`config.mk`:
```
export PLATFORM = ihp-sg13g2
export DESIGN_NAME = serial_bit_feeder
export DESIGN_NICKNAME = d
export VERILOG_FILES = /design/src/rtl/serial_bit_feeder.sv
export SDC_FILE = /design/constraint.sdc
export NUM_CORES = 1
export LEC_CHECK = 0
export BUFFER_PORTS_ARGS = -buffer_cell sg13g2_buf_2
export CORE_MARGIN = 20
export CORE_UTILIZATION = 40
export CTS_CLUSTER_SIZE = 5
export DETAILED_ROUTE_END_ITERATION = 12
export GPL_TIMING_DRIVEN = 1
export HOLD_SLACK_MARGIN = 0.08
export PLACE_DENSITY = 0.57
export SLEW_MARGIN = 20
export SYNTH_ARGS = -nofsm -noshare
export SYNTH_HDL_FRONTEND = slang
export SYNTH_SLANG_ARGS = --single-unit
```
`constraint.sdc`:
```
create_clock -name clk -period 3.2 [get_ports clk]
set_clock_uncertainty 0.1 [all_clocks]
set_input_delay 0.32 -clock clk [delete_from_list [all_inputs] [get_ports clk]]
set_output_delay 0.32 -clock clk [all_outputs]
set_load 0.02 [all_outputs]
```
`src/rtl/serial_bit_feeder.sv`:
```
// Parallel-to-serial feeder for the 1011 detector: a small word FIFO behind a
// valid/ready port, drained by a bit_en-paced shifter that emits gap-free bits.
module serial_bit_feeder #(
    parameter int DATA_W    = 8,
    parameter int DEPTH     = 4,
    parameter bit MSB_FIRST = 1'b1,
    parameter bit IDLE_BIT  = 1'b0
) (
    input  logic                       clk,
    input  logic                       reset,
    input  logic [DATA_W-1:0]          in_data,
    input  logic                       in_valid,
    output logic                       in_ready,
    input  logic                       bit_en,
    output logic                       outbits,
    output logic                       out_valid,
    output logic [$clog2(DEPTH+1)-1:0] fifo_count,
    output logic                       busy
);

    localparam int CNT_W = $clog2(DEPTH + 1);
    localparam int PTR_W = $clog2(DEPTH);
    localparam int BL_W  = (DATA_W > 1) ? $clog2(DATA_W) : 1;
    localparam logic [CNT_W-1:0] FULL_CNT = CNT_W'(DEPTH);
    localparam logic [BL_W-1:0]  LAST_IDX = BL_W'(DATA_W - 1);

    typedef enum logic {IDLE, SHIFT} state_t;

    state_t             state, state_n;
    logic [DATA_W-1:0]  mem [DEPTH];
    logic [PTR_W-1:0]   wr_ptr, rd_ptr;
    logic [DATA_W-1:0]  shreg, shreg_n;
    logic [BL_W-1:0]    bits_left, bits_left_n;
    logic               outbits_n, out_valid_n;
    logic               push, pop;
    logic [DATA_W-1:0]  head;

    function automatic logic first_bit(input logic [DATA_W-1:0] w);
        return MSB_FIRST ? w[DATA_W-1] : w[0];
    endfunction

    function automatic logic [DATA_W-1:0] advance(input logic [DATA_W-1:0] w);
        return MSB_FIRST ? (w << 1) : (w >> 1);
    endfunction

    // Ready comes from the registered count only, so a same-cycle pop never frees a slot early.
    assign in_ready = !reset && (fifo_count < FULL_CNT);
    assign push     = in_valid && in_ready;
    assign head     = mem[rd_ptr];
    assign busy     = (state == SHIFT) || (fifo_count != '0);

    always_comb begin
        // NOTE: every output of this block gets a hold default first; without it a path that skips an assignment infers a latch.
        state_n     = state;
        shreg_n     = shreg;
        bits_left_n = bits_left;
        outbits_n   = outbits;
        out_valid_n = out_valid;
        pop         = 1'b0;
        if (bit_en) begin
            if (state == SHIFT && bits_left != '0) begin
                outbits_n   = first_bit(shreg);
                shreg_n     = advance(shreg);
                bits_left_n = bits_left - BL_W'(1);
            end else if (fifo_count != '0) begin
                pop         = 1'b1;
                outbits_n   = first_bit(head);
                shreg_n     = advance(head);
                bits_left_n = LAST_IDX;
                out_valid_n = 1'b1;
                state_n     = SHIFT;
            end else begin
                outbits_n   = IDLE_BIT;
                out_valid_n = 1'b0;
                state_n     = IDLE;
            end
        end
    end

    // NOTE: sequential state uses non-blocking assignments so every register samples pre-edge values.
    always_ff @(posedge clk) begin
        if (reset) begin
            state     <= IDLE;
            shreg     <= '0;
            bits_left <= '0;
            outbits   <= IDLE_BIT;
            out_valid <= 1'b0;
        end else begin
            state     <= state_n;
            shreg     <= shreg_n;
            bits_left <= bits_left_n;
            outbits   <= outbits_n;
            out_valid <= out_valid_n;
        end
    end

    always_ff @(posedge clk) begin
        if (reset) begin
            wr_ptr     <= '0;
            rd_ptr     <= '0;
            fifo_count <= '0;
        end else begin
            if (push) wr_ptr <= wr_ptr + PTR_W'(1);
            if (pop)  rd_ptr <= rd_ptr + PTR_W'(1);
            if (push && !pop)      fifo_count <= fifo_count + CNT_W'(1);
            else if (pop && !push) fifo_count <= fifo_count - CNT_W'(1);
        end
    end

    // NOTE: the storage array is not reset; an entry is only read after the count says it was written.
    always_ff @(posedge clk) begin
        if (push) mem[wr_ptr] <= in_data;
    end

endmodule

```
`ihp-sg13g2_excerpts/config.mk`:
```
# Some lines of ihp-sg13g2/config.mk
# The design's config.mk overrides what is set with ?=.
export DONT_USE_CELLS += \
sg13g2_lgcp_1 \
sg13g2_sighold \
sg13g2_slgcp_1 \
sg13g2_dfrbp_2
export IO_PLACER_V ?= Metal2
export IO_PLACER_H ?= Metal3
export CORE_MARGIN ?= 17.5
export PLACE_DENSITY ?= 0.65
export MIN_ROUTING_LAYER    ?= Metal2
export MAX_ROUTING_LAYER    ?= Metal5
```
`ihp-sg13g2_excerpts/tech.lef`:
```
# Some lines of ihp-sg13g2/lef/sg13g2_tech.lef
LAYER Metal1
  TYPE ROUTING ;
  DIRECTION HORIZONTAL ;
  PITCH 0.42 ;
  WIDTH 0.16 ;
END Metal1
LAYER Metal2
  TYPE ROUTING ;
  DIRECTION VERTICAL ;
  PITCH 0.48 ;
  WIDTH 0.20 ;
END Metal2
LAYER Metal3
  TYPE ROUTING ;
  DIRECTION HORIZONTAL ;
  PITCH 0.42 ;
  WIDTH 0.20 ;
END Metal3
LAYER Metal4
  TYPE ROUTING ;
  DIRECTION VERTICAL ;
  PITCH 0.48 ;
  WIDTH 0.20 ;
END Metal4
LAYER Metal5
  TYPE ROUTING ;
  DIRECTION HORIZONTAL ;
  PITCH 0.42 ;
  WIDTH 0.20 ;
END Metal5
# Some lines of ihp-sg13g2/lef/sg13g2_stdcell.lef
SITE CoreSite
  CLASS CORE ;
  SIZE 0.48 BY 3.78 ;
END CoreSite
```
`ihp-sg13g2_excerpts/setRC.tcl`:
```
# Some lines of ihp-sg13g2/setRC.tcl
# kohm/um and pF/um, for estimates until the routed wires are extracted.
set_layer_rc -layer Metal2 -resistance 2.53519E-03 -capacitance 1.69121E-04
set_layer_rc -layer Metal3 -resistance 1.54329E-03 -capacitance 1.82832E-04
set_layer_rc -layer Metal4 -resistance 6.31424E-04 -capacitance 1.66454E-04
set_layer_rc -layer Metal5 -resistance 6.84051E-04 -capacitance 8.57431E-05
set_wire_rc -signal -resistance 2.07259E-03 -capacitance 1.73072E-04
set_wire_rc -clock -resistance 2.48603E-03 -capacitance 1.44812E-04
```
`ihp-sg13g2_excerpts/cells.lib`:
```
/* An excerpt, not the whole library; the values are those that the flow read. Cells: for some kinds
   of gate, the type with the most total area after synthesis of run 1. Some cells of the worst
   setup path after layout of run 1 are included. Delay tables are given for some arcs of that path,
   cut to the rows and columns near its slews and loads. Of an arc's conditions, only those that set
   its delay on the path are kept. The other tables are samples, cut to their first index points.
   Other cells, attributes and tables are omitted. */
/* ihp-sg13g2/lib/sg13g2_stdcell_typ_1p20V_25C.lib */
library (sg13g2_stdcell_typ_1p20V_25C) {
  delay_model : table_lookup;
  capacitive_load_unit (1,pf);
  leakage_power_unit : "1pW";
  time_unit : "1ns";
  voltage_unit : "1V";
  nom_temperature : 25;
  nom_voltage : 1.2;
  operating_conditions (sg13g2_stdcell_typ_1p20V_25C) {
    process : 1;
    temperature : 25;
    voltage : 1.2;
  }
  power_lut_template (POWER_7x7ds1) {
    variable_1 : input_transition_time;
    variable_2 : total_output_net_capacitance;
  }
  lu_table_template (TIMING_DELAY_7x7ds1) {
    variable_1 : input_net_transition;
    variable_2 : total_output_net_capacitance;
  }
  power_lut_template (passive_POWER_7x1ds1) {
    variable_1 : input_transition_time;
  }
  cell (sg13g2_a221oi_1) {
    area : 14.5152;
    cell_leakage_power : 157.856;
    pin (Y) {
      direction : "output";
      function : "!((A1*A2)+(B1*B2)+C1)";
    }
    pin (A1) {
      direction : "input";
      capacitance : 0.00296655;
    }
    pin (A2) {
      direction : "input";
      capacitance : 0.00300247;
    }
    pin (B1) {
      direction : "input";
      capacitance : 0.00292453;
    }
    pin (B2) {
      direction : "input";
      capacitance : 0.00302059;
    }
    pin (C1) {
      direction : "input";
      capacitance : 0.0028559;
    }
  }
  cell (sg13g2_dfrbpq_1) {
    area : 48.9888;
    cell_leakage_power : 510.516;
    pin (Q) {
      direction : "output";
      function : "IQ";
      timing () {
        related_pin : "CLK";
        timing_sense : non_unate;
        timing_type : rising_edge;
        cell_fall (TIMING_DELAY_7x7ds1) {
          index_1 ("0.0186, 0.0966");
          index_2 ("0.0234, 0.039, 0.0648");
          values ( \
            "0.209118, 0.243731, 0.300859", \
            "0.246853, 0.281603, 0.338701" \
          );
        }
      }
    }
    pin (CLK) {
      direction : "input";
      capacitance : 0.00276968;
      internal_power () {
        rise_power (passive_POWER_7x1ds1) {
          index_1 ("0.0186, 0.0966, 0.174");
          values ( \
            "0.0110468, 0.0106605, 0.0106869" \
          );
        }
      }
    }
    pin (D) {
      direction : "input";
      capacitance : 0.00141962;
    }
    pin (RESET_B) {
      direction : "input";
      capacitance : 0.00508666;
    }
    ff (IQ,IQN) {
      clear : "RESET_B'";
      clocked_on : "CLK";
      next_state : "D";
    }
  }
  cell (sg13g2_mux2_1) {
    area : 18.144;
    cell_leakage_power : 246.339;
    pin (X) {
      direction : "output";
      function : "(!S*A0)+(S*A1)";
      timing () {
        related_pin : "S";
        timing_sense : negative_unate;
        timing_type : combinational;
        when : "(A0 * !A1)";
        cell_fall (TIMING_DELAY_7x7ds1) {
          index_1 ("0.3294, 0.6408");
          index_2 ("0.001, 0.0234");
          values ( \
            "0.223782, 0.289763", \
            "0.268417, 0.334422" \
          );
        }
      }
      internal_power () {
        related_pin : "S";
        rise_power (POWER_7x7ds1) {
          index_1 ("0.0186, 0.0966");
          index_2 ("0.001, 0.0234, 0.039");
          values ( \
            "0.00907677, 0.00945737, 0.00948487", \
            "0.00898543, 0.00934673, 0.00940513" \
          );
        }
      }
    }
    pin (A0) {
      direction : "input";
      capacitance : 0.00278055;
    }
    pin (A1) {
      direction : "input";
      capacitance : 0.00288461;
    }
    pin (S) {
      direction : "input";
      capacitance : 0.00505031;
    }
  }
  cell (sg13g2_nand2b_2) {
    area : 14.5152;
    pin (Y) {
      direction : "output";
      function : "!(!A_N*B)";
      timing () {
        related_pin : "A_N";
        timing_sense : positive_unate;
        timing_type : combinational;
        cell_fall (TIMING_DELAY_7x7ds1) {
          index_1 ("0.0966, 0.174");
          index_2 ("0.001, 0.0468");
          values ( \
            "0.122387, 0.226631", \
            "0.148539, 0.254066" \
          );
        }
      }
    }
    pin (A_N) {
      direction : "input";
      capacitance : 0.00219968;
    }
    pin (B) {
      direction : "input";
      capacitance : 0.00561566;
    }
  }
  cell (sg13g2_nor4_2) {
    area : 21.7728;
    pin (Y) {
      direction : "output";
      function : "!(A+B+C+D)";
      timing () {
        related_pin : "D";
        timing_sense : negative_unate;
        timing_type : combinational;
        cell_rise (TIMING_DELAY_7x7ds1) {
          index_1 ("0.0186, 0.0966, 0.174");
          index_2 ("0.001, 0.0468, 0.078, 0.1296");
          values ( \
            "0.0622659, 0.339914, 0.524625, 0.829638", \
            "0.0865372, 0.365531, 0.550956, 0.856861", \
            "0.10441, 0.392836, 0.578081, 0.88404" \
          );
        }
      }
    }
    pin (A) {
      direction : "input";
      capacitance : 0.00575888;
    }
    pin (B) {
      direction : "input";
      capacitance : 0.00571716;
    }
    pin (C) {
      direction : "input";
      capacitance : 0.00567206;
    }
    pin (D) {
      direction : "input";
      capacitance : 0.00553397;
    }
  }
}
```
# The excerpt's cells in the synthesized netlist of run 1
[synth_cells_by_type] lib_cell="dfrbpq_1" count=53 total_area_um2=2596.4
[synth_cells_by_type] lib_cell="mux2_1" count=32 total_area_um2=580.6
[synth_cells_by_type] lib_cell="a221oi_1" count=11 total_area_um2=159.7
[synth_cells_by_type] lib_cell="nor4_2" count=4 total_area_um2=87.1
[synth_cells_by_type] lib_cell="nand2b_2" count=1 total_area_um2=14.5
[synth_cells_by_type] lib_cell="other types (21)" count=98 total_area_um2=1083.1
[synth_cells_by_type] lib_cell="total" count=199 total_area_um2=4521.4

# Cell delays on the worst setup path of the routed design of run 1
# Loads are pin plus wire capacitance. Wire resistance can move a delay away from a plain table lookup.
[layout_launch] path_type="register to register" launch_clock_arrival_ns=0.2353
[layout_arcs] lib_cell="dfrbpq_1" arc="CLK to Q" edges="rise to fall" input_wire_delay_ns=0.0000 input_transition_ns=0.0486 load_cap_pF=0.0298 arc_delay_ns=0.2376 t_out_ns=0.4729
[layout_arcs] lib_cell="nand2b_2" arc="A_N to Y" edges="fall to fall" input_wire_delay_ns=0.0005 input_transition_ns=0.0968 load_cap_pF=0.0338 arc_delay_ns=0.1969 t_out_ns=0.6702
[layout_arcs] lib_cell="nor4_2" arc="D to Y" edges="fall to rise" input_wire_delay_ns=0.0004 input_transition_ns=0.1128 load_cap_pF=0.0706 arc_delay_ns=0.5115 t_out_ns=1.1822
[layout_arcs] lib_cell="mux2_1" arc="S to X" edges="rise to fall" input_wire_delay_ns=0.0017 input_transition_ns=0.6265 load_cap_pF=0.0032 arc_delay_ns=0.2728 t_out_ns=1.4567
[layout_path_end] t_arrival_ns=1.4568 required_time_ns=3.2214 setup_slack_ns=1.7646

==> results.md, run 1 <==
* TAP cells at 0
* Yosys top cell by area: dfrbpq_1
* Latest clock arrival within the worst-skew pair at 0.24 ns
* Critical path origin: fifo_count[2]
* Logic pwr share at 15.4%
* Worst rel slew slack at 75.01%
* Post-cts resize count at 0
* Share of cells above drive strength 1 at 11.55%
* Post-synthesis cell count at 199
* Placeable Area at 0.01083 mm^2
* Root Driver: buf_4
* Post-layout util at 47.80%
* DR iter-0 viols at 72
* Synthesized area at 0.004521 mm^2
* Port Buffers at 18
* Final Max Tran Viols at 0
* Seq pwr share at 69.7%
* Sw frac at 19.15%
* Crit-path cells: nand2b_2 > nor4_2 > mux2_1
* Clock-pin slew on the worst setup and hold paths at 0.05 ns
* Library cells used by synthesis at 26
* Unrepaired setup endpoints after global routing: false
* Dpl cells at 265
* R2R Path Start: fifo_count[2]
* Cts bufs inserted at 9
* Worst vdd ir at 2879 uV
* Synth Flop Type: dfrbpq_1
* CTS tree: done
* Largest net degree at the start of global routing at 9
* Layout fillers at 617
* Worst Path Arrival at 1.46 ns
* Initial Util at 41.76%
* Hold_ws at 0.1663 ns
* Max-fanout violation count at 0
* Total gr overflow at 0
* Least-Margin Pin Slew at 0.6265 ns
* Required time of the critical path at 3.22 ns
* Critical path buffers and inverters at 0
* Leakage at 376.4 nW
* Power density cells at 322.4 mW/mm^2
* Post-DRT Antenna Nets at 0
* DP Area at 0.005028 mm^2
* Seq/Total Area, Yosys at 57.43%
* Total net switching power at 0.3195 mW
* Register bit total from synthesis at 53
* Design Power at 1.669 mW
* Ant diodes at 0
* Final Hold Viols at 0
* H-tree depth at 3
* Critical path's slowest cell: nor4_2
* Setup TNS Final at 0 ns
* Most frequent cells in the layout: dfrbpq_1 (53), tiehi (53), mux2_1 (32)
* Critical path peak fanout at 8
* Die Y at 146.3 um
* Crit end category: flip-flop
* Final Worst Setup Slack at 1.765 ns
* Vias at 1624
* Final setup viols at 0
* Total Routing Usage GR at 4.559%
* Final HPWL from detailed placement at 4.804 mm
* Fin area at 0.005175 mm^2
* Worst min path class: input pin to flip-flop
* Yosys warnings at 1
* Setup CP Type: flip-flop to flip-flop
* Pre-CTS setup slack at 1.647 ns
* Area Growth Syn to Fin at 14.45%
* Max Cap Viol at 0
* Clock power share at 14.9%
* Gp weighted congestion at 0.4713
* Synth top area share at 57.43%
* Tcrit/Tclk final at 44.86%
* First-pass GRT wire length at 10.91 mm
* Vias per Instance at 5.863
* Die Span X at 146.3 um
* Clock sink count at 53
* Detailed Route WL at 6.727 mm
* Die area at 0.02141 mm^2
* Area contributors post-synth: dfrbpq_1 (57%), mux2_1 (13%), mux4_1 (6.7%)
* Int Pwr at 1.349 mW
* Avg Inst Size Synth at 22.72 um^2
* CP startpoint kind: flip-flop
* CTS hold repair buffers at 0
* Delay-heaviest family, CP: simple AND/OR/NAND/NOR gates
* Vias in the first global route at 1760
* Initial antenna violation count at 0
* Status: complete, no violations
* Site row count at 27
* Final Critical Period at 1.435 ns
* Largest stage delay, worst path at 0.51 ns
* Worst hold start: reset
* Max frequency at 0.6967 GHz
* Routed length per placed instance at 24.29 um
* Nets at 288
* Final non-filler cell total at 277
* Setup bufs post-CTS at 0
* Max Buffers Root-to-Sink at 2
* Num ports at 19
* Drc violations at 0
* First-pass DRT Iterations at 4
[cells by family (layout without fill, tap and decap cells)]
group / after synthesis / in the layout / synth area share [%]
AO/OA/AOI/OAI: 33 / 33 / 8.224
buffers and inverters: 25 / 51 / 3.531
other: 1 / 53 / 0.1605
flip-flops: 53 / 53 / 57.43
multiplexers: 40 / 40 / 19.58
AND/OR/NAND/NOR: 43 / 43 / 9.792
XOR/XNOR: 4 / 4 / 1.284
[Yosys cell counts, types with 3 or more instances]
library cell / count
a21oi_1: 14
nand2_1: 7
nand3_1: 5
a221oi_1: 11
buf_2: 3
buf_1: 7
a22oi_1: 3
nor2_1: 9
dfrbpq_1: 53
nor2b_1: 3
inv_1: 15
mux2_1: 32
mux4_1: 8
nor4_2: 4
xnor2_1: 4
and2_1: 3
o21ai_1: 3
[flip-flops by register name, summed over array words and instances (netlist names), named ones only]
name        count
outbits         1
rd_ptr          2
mem            32
state           1
shreg           7
wr_ptr          2
bits_left       3
fifo_count      3
[power by group through the flow]
stage | Clock [mW] | Combinational, mW | Sequential (mW)
floorplan | 0 | 0.211 | 1.15
global placement | 0 | 0.255 | 1.18
detailed placement | 0 | 0.258 | 1.18
CTS | 0.258 | 0.260 | 1.17
global route | 0.282 | 0.286 | 1.18
finish | 0.248 | 0.257 | 1.16
[final cells by class]
| class | instances | area (um^2) | area share [%] |
|---|---|---|---|
| Clock buffer | 9 | 130.6 | 2.525 |
| Clock inverter | 3 | 16.33 | 0.3156 |
| Inverter | 15 | 81.65 | 1.578 |
| Multi-Input combinational cell | 120 | 1758 | 33.98 |
| Sequential cell | 53 | 2596 | 50.18 |
| Tie cell | 53 | 384.7 | 7.433 |
| Timing Repair Buffer | 24 | 206.8 | 3.997 |
[metal layers]
| layer | global-route usage, % | vias up | routed length [um] | part of all wire, % |
|---|---|---|---|---|
| Metal5 | 0 | - | 0 | 0 |
| Metal4 | 0 | 0 | 38 | 0.56 |
| Metal3 | 7.456 | 14 | 3132 | 47 |
| Metal2 | 11.23 | 731 | 3556 | 53 |
| Metal1 | - | 879 | - | - |
[final timing paths]
check | cells past startpoint | endpoint | slack [ns]
min | 2 | shreg[1] | 0.17
max | 3 | mem[1][4] | 1.76
min reg2reg | 2 | shreg[4] | 0.21
max reg2reg | 3 | mem[1][4] | 1.76
Note: power is estimated with default switching activity, not from simulation.
==> inputs of run 2 (changes only) <==
==> constraint.sdc (replaced) <==
create_clock -name clk -period 1.4 [get_ports clk]
set_clock_uncertainty 0.1 [all_clocks]
set_input_delay 0.14 -clock clk [delete_from_list [all_inputs] [get_ports clk]]
set_output_delay 0.14 -clock clk [all_outputs]
set_load 0.02 [all_outputs]
==> results.md, run 2 (synthesized netlist as in run 1, its figures left out) <==
* Status: complete, no violations (unchanged)
* Die Y at 146.3 um (unchanged)
* Final Critical Period at 1.297 ns
* Routed length per placed instance at 23.13 um (was 24.29 um)
* Drc violations at 0 (unchanged)
* Share of cells above drive strength 1 at 12.54% (was 11.55%)
* Nets at 306 (was 288)
* H-tree depth at 3 (unchanged)
* Die Span X at 146.3 um (unchanged)
* Final Hold Viols at 0 (unchanged)
* Post-layout util at 49.92% (was 47.80%)
* Site row count at 27 (unchanged)
* Post-DRT Antenna Nets at 0 (unchanged)
* Largest net degree at the start of global routing at 9 (unchanged)
* Total Routing Usage GR at 4.531% (was 4.559%)
* Max-fanout violation count at 0 (unchanged)
* Metal2 WL at 3.640 mm (was 3.556 mm)
* Number of flip-flops in the largest register at 32 (unchanged)
* Final Max Tran Viols at 0 (unchanged)
* Initial antenna violation count at 0 (unchanged)
* R2R Path Start: fifo_count[2] (unchanged)
* Worst Path Arrival at 1.30 ns (was 1.46 ns)
* Required time of the critical path at 1.40 ns (was 3.22 ns)
* Worst rel slew slack at 87.70% (was 75.01%)
* Root Driver: buf_4 (unchanged)
* WL Metal3 at 3.104 mm (was 3.132 mm)
* Most frequent cells in the layout: dfrbpq_1 (53), tiehi (53), mux2_1 (32) (unchanged)
* Vias at 1666 (was 1624)
* Total gr overflow at 0 (unchanged)
* Max Cap Viol at 0 (unchanged)
* Worst-case reg-to-reg path depth at 5 (was 3)
* Ant diodes at 0 (unchanged)
* Critical path peak fanout at 7 (was 8)
* Post-cts resize count at 0 (unchanged)
* Clock sink count at 53 (unchanged)
* Die area at 0.02141 mm^2 (unchanged)
* First-pass GRT wire length at 10.86 mm (was 10.91 mm)
* Power density cells at 711.7 mW/mm^2 (was 322.4 mW/mm^2)
* Detailed Route WL at 6.824 mm (was 6.727 mm)
* Cts bufs inserted at 9 (unchanged)
* Pre-CTS setup slack at 0.1592 ns (was 1.647 ns)
* TAP cells at 0 (unchanged)
* Setup bufs post-CTS at 0 (unchanged)
* Num ports at 19 (unchanged)
* Least-Margin Pin Slew at 0.3084 ns (was 0.6265 ns)
* Port Buffers at 18 (unchanged)
* Final setup viols at 0 (unchanged)
* Crit end category: flip-flop (unchanged)
* Most flops, register: mem (unchanged)
* Top flop regs: mem (32), shreg (7) (unchanged)
* Setup TNS Final at 0 ns (unchanged)
* Max frequency at 0.7708 GHz
* Placeable Area at 0.01083 mm^2 (unchanged)
* Worst min path class: input pin to flip-flop (unchanged)
* Tcrit/Tclk final at 92.67%
* R2R setup slack at 0.13 ns (was 1.76 ns)
* Latest clock arrival within the worst-skew pair at 0.23 ns (was 0.24 ns)
* First-pass DRT Iterations at 4 (unchanged)
* Unrepaired setup endpoints after global routing: false (unchanged)
* CTS hold repair buffers at 10 (was 0)
* Setup CP Type: input pin to flip-flop (was flip-flop to flip-flop)
* Area Growth Syn to Fin at 19.54% (was 14.45%)
* Max Buffers Root-to-Sink at 2 (unchanged)
* Worst vdd ir at 4980 uV (was 2879 uV)
* WL Metal4 at 79 um (was 38 um)
* Final Worst Setup Slack at 0.1026 ns (was 1.765 ns)
* CP startpoint kind: input pin (was flip-flop)
* FF-to-FF End: shreg[6] (was mem[1][4])
* Gp weighted congestion at 0.4719 (was 0.4713)
* Critical path origin: bit_en (was fifo_count[2])
* Final HPWL from detailed placement at 4.845 mm (was 4.804 mm)
* Clock-pin slew on the worst setup and hold paths at 0.05 ns (about the same)
* Leakage at 365.1 nW (was 376.4 nW)
* Vias in the first global route at 1835 (was 1760)
* CTS tree: done (unchanged)
* Initial Util at 41.76% (unchanged)
* Vias per Instance at 5.647 (was 5.863)
* DR iter-0 viols at 76 (was 72)
* Design Power at 3.847 mW (was 1.669 mW)
==> run 2: per-stage QoR <==
stage	cell area, um^2	cells	hold WS, ns
2_1_floorplan	4899	251	0.1692
3_3_place_gp	5095	273	0.1930
3_5_place_dp	5095	273	0.1959
4_1_cts	5405	295	0.1707
5_1_grt	5405	295	0.1934
6_report	5405	295	0.1670
==> run 2: how the worst min path moves through the flow <==
stage	from	to	slack, ns	cells past startpoint
floorplan	in_data[0]	mem[0][0]	0.17	1
global placement	shreg[3]	shreg[3]	0.19	2
detailed placement	shreg[3]	shreg[3]	0.20	2
CTS	reset	state	0.17	3
global route	reset	state	0.19	3
finish	reset	state	0.17	3
==> run 2: power breakdown <==
group / total, mW / internal [mW] / switching [mW]
Combinational: 0.620 / 0.350 / 0.269
Sequential: 2.65 / 2.51 / 0.144
Clock: 0.574 / 0.244 / 0.329
==> run 2: per-layer routing <==
metal   vias to the layer above  track usage [%]  part of all wire (%)
Metal4                        0                0                   1.2
Metal3                       16            7.522                    45
Metal2                      735            11.01                    53
Metal1                      915                -                     -
Metal5                        -                0                     0
==> run 2: worst max-delay path: stages <==
cell and delay, ns:
dlygate4sd3_1 0.35, buf_2 0.10, buf_1 0.13, inv_1 0.10, a221oi_1 0.10, buf_1 0.17
nand3_1 0.11, a21oi_1 0.10
==> run 2: cell type report <==
class | count | area, um^2
clock buffer | 9 | 130.6
clock inverter | 3 | 16.33
fill | 603 | 5421
inverter | 15 | 81.65
multi-input combinational | 120 | 1758
sequential | 53 | 2596
tie | 53 | 384.7
timing repair buffer | 42 | 437.3
==> inputs of run 3 (changes only) <==
--- a/config.mk
+++ b/config.mk
@@ -6,12 +6,13 @@
 export NUM_CORES = 1
 export LEC_CHECK = 0
 export BUFFER_PORTS_ARGS = -buffer_cell sg13g2_buf_2
-export CORE_MARGIN = 20
 export CORE_UTILIZATION = 40
+export CTS_CLUSTER_DIAMETER = 40
 export CTS_CLUSTER_SIZE = 5
 export DETAILED_ROUTE_END_ITERATION = 12
 export GPL_TIMING_DRIVEN = 1
 export HOLD_SLACK_MARGIN = 0.08
+export MAX_ROUTING_LAYER = Metal4
 export PLACE_DENSITY = 0.57
 export SLEW_MARGIN = 20
 export SYNTH_ARGS = -nofsm -noshare
==> results.md, run 3 (synthesized netlist as in run 1, its figures left out) <==
* Status: complete, no violations (unchanged)
* Max Cap Viol at 0 (unchanged)
* Initial Util at 41.95% (was 41.76%)
* Final HPWL from detailed placement at 4.945 mm (was 4.845 mm)
* Max-fanout violation count at 0 (unchanged)
* Vias in the first global route at 1805 (was 1835)
* Critical path peak fanout at 8 (was 7)
* Fin area at 0.005421 mm^2 (was 0.005405 mm^2)
* Drc violations at 0 (unchanged)
* Required time of the critical path at 1.40 ns (about the same)
* Clock sink count at 53 (unchanged)
* Total Routing Usage GR at 7.017% (was 4.531%)
* Port Buffers at 18 (unchanged)
* Share of cells above drive strength 1 at 12.50% (was 12.54%)
* Setup CP Type: input pin to flip-flop (unchanged)
* Latest clock arrival within the worst-skew pair at 0.24 ns (was 0.23 ns)
* Die Span X at 141.3 um (was 146.3 um)
* Die area at 0.01997 mm^2 (was 0.02141 mm^2)
* Clock-pin slew on the worst setup and hold paths at 0.05 ns (about the same)
* Total gr overflow at 0 (unchanged)
* Placeable Area at 0.01078 mm^2 (was 0.01083 mm^2)
* Most frequent cells in the layout: dfrbpq_1 (53), tiehi (53), mux2_1 (32) (unchanged)
* Vias per Instance at 5.757 (was 5.647)
* CTS tree: done (unchanged)
* TAP cells at 0 (unchanged)
* Tcrit/Tclk final at 92.04% (was 92.67%)
* Number of flip-flops in the largest register at 32 (unchanged)
* Crit-path cells: dlygate4sd3_1 > buf_2 > buf_1 > inv_1 > a221oi_1 > buf_1 > nand3_1 > a21oi_1 (unchanged)
* Ant diodes at 0 (unchanged)
* Worst Path Arrival at 1.29 ns (was 1.30 ns)
* CP startpoint kind: input pin (unchanged)
* DP Area at 0.005095 mm^2 (unchanged)
* Largest stage delay, worst path at 0.34 ns (was 0.35 ns)
* Worst-case reg-to-reg path depth at 5 (unchanged)
* DR iter-0 viols at 97 (was 76)
* Power density cells at 708.1 mW/mm^2 (was 711.7 mW/mm^2)
* Post-cts resize count at 0 (unchanged)
* Initial antenna violation count at 0 (unchanged)
* Pre-CTS setup slack at 0.1530 ns (was 0.1592 ns)
* Final Max Tran Viols at 0 (unchanged)
* Max Buffers Root-to-Sink at 2 (unchanged)
* Worst vdd ir at 5662 uV (was 4980 uV)
* Num ports at 19 (unchanged)
* Max frequency at 0.7761 GHz (was 0.7708 GHz)
* Site row count at 27 (unchanged)
* Area Growth Syn to Fin at 19.90% (was 19.54%)
* FF-to-FF End: shreg[4] (was shreg[6])
* Nets at 307 (was 306)
* Routed length per placed instance at 23.19 um (was 23.13 um)
* Cts bufs inserted at 9 (unchanged)
* Final Hold Viols at 0 (unchanged)
* Worst hold start: shreg[6] (was reset)
* Final setup viols at 0 (unchanged)
* Vias at 1704 (was 1666)
* Worst min path class: flip-flop to flip-flop (was input pin to flip-flop)
* Leakage at 359.6 nW (was 365.1 nW)
* Worst Hold End: shreg[6] (was state)
* Top flop regs: mem (32), shreg (7) (unchanged)
* First-pass GRT wire length at 11.02 mm (was 10.86 mm)
* R2R setup slack at 0.13 ns (about the same)
* Least-Margin Pin Slew at 0.3360 ns (was 0.3084 ns)
* Worst rel slew slack at 86.60% (was 87.70%)
* Detailed Route WL at 6.863 mm (was 6.824 mm)
* R2R Path Start: fifo_count[2] (unchanged)
* Worst hold stages at 2 (was 3)
* First-pass DRT Iterations at 4 (unchanged)
* Largest net degree at the start of global routing at 9 (unchanged)
* Gp weighted congestion at 0.5709 (was 0.4719)
* Post-DRT Antenna Nets at 0 (unchanged)
* Critical path's slowest cell: dlygate4sd3_1 (unchanged)
* Unrepaired setup endpoints after global routing: false (unchanged)
* H-tree depth at 3 (unchanged)
* Setup TNS Final at 0 ns (unchanged)
* Root Driver: buf_4 (unchanged)
* Die Y at 141.3 um (was 146.3 um)
* Most flops, register: mem (unchanged)
* Crit path top cell by count: buf_1 (unchanged)
* Setup bufs post-CTS at 0 (unchanged)
* Crit end category: flip-flop (unchanged)
* Final Critical Period at 1.288 ns (was 1.297 ns)
* Final Worst Setup Slack at 0.1115 ns (was 0.1026 ns)
## run 3: changes by cell type in the layout (fill, tap and decap cells not counted)
cell and delta:
dlygate4sd3_1 +1
## run 3: cell type report
cell class / instances / area, um^2
fillers: 608 / 5356
multi-input cells: 120 / 1758
clock inverters: 3 / 16.33
inverters: 15 / 81.65
flip-flops and latches: 53 / 2596
tie cells: 53 / 384.7
clock buffers: 9 / 130.6
repair buffers: 43 / 453.6
## run 3: through the flow
| step | total power, mW | std cells | hold slack, ns | utilization, % |
|---|---|---|---|---|
| finish | 3.839 | 296 | 0.2168 | 50.30 |
| CTS | 3.869 | 296 | 0.2151 | 50.30 |
| global route | 4.016 | 296 | 0.2330 | 50.30 |
| floorplan | 3.116 | 251 | 0.1692 | - |
| detailed placement | 3.295 | 273 | 0.2002 | 47.27 |
| global placement | 3.287 | 273 | 0.1954 | 47.27 |
## run 3: timing repair
action | CTS | global route
setup endpoints to repair | 0 | 0
endpoints found under the hold margin | 39 | 0
hold buffers | 11 | 0
## run 3: worst max-delay path, delay by kind of cell
kind / cells / cell delay [ns]
compound gates: 2 / 0.20
buf+inv: 5 / 0.82
simple gates: 1 / 0.11
## run 3: how the worst max path moves through the flow
stage | start | to
final | bit_en | rd_ptr[1]
after global routing | fifo_count[2] | shreg[2]
after CTS | bit_en | rd_ptr[1]
after detailed placement | fifo_count[2] | shreg[4]
after global placement | fifo_count[2] | shreg[3]
after floorplan | fifo_count[2] | mem[0][0]
## run 3: per-layer routing
metal / wire length [um] / GRT usage (%) / vias to the layer above
Metal3: 3101 / 8.066 / 22
Metal2: 3671 / 12.66 / 763
Metal4: 90 / 0 / 0
Metal1: - / - / 919
Metal5: 0 / - / -
## run 3: report_power, final
| group | total, mW | switching, mW | internal, mW |
|---|---|---|---|
| clock network | 0.563 | 0.319 | 0.243 |
| logic | 0.620 | 0.267 | 0.353 |
| registers | 2.66 | 0.146 | 2.51 |
| total | 3.84 | 0.732 | 3.11 |
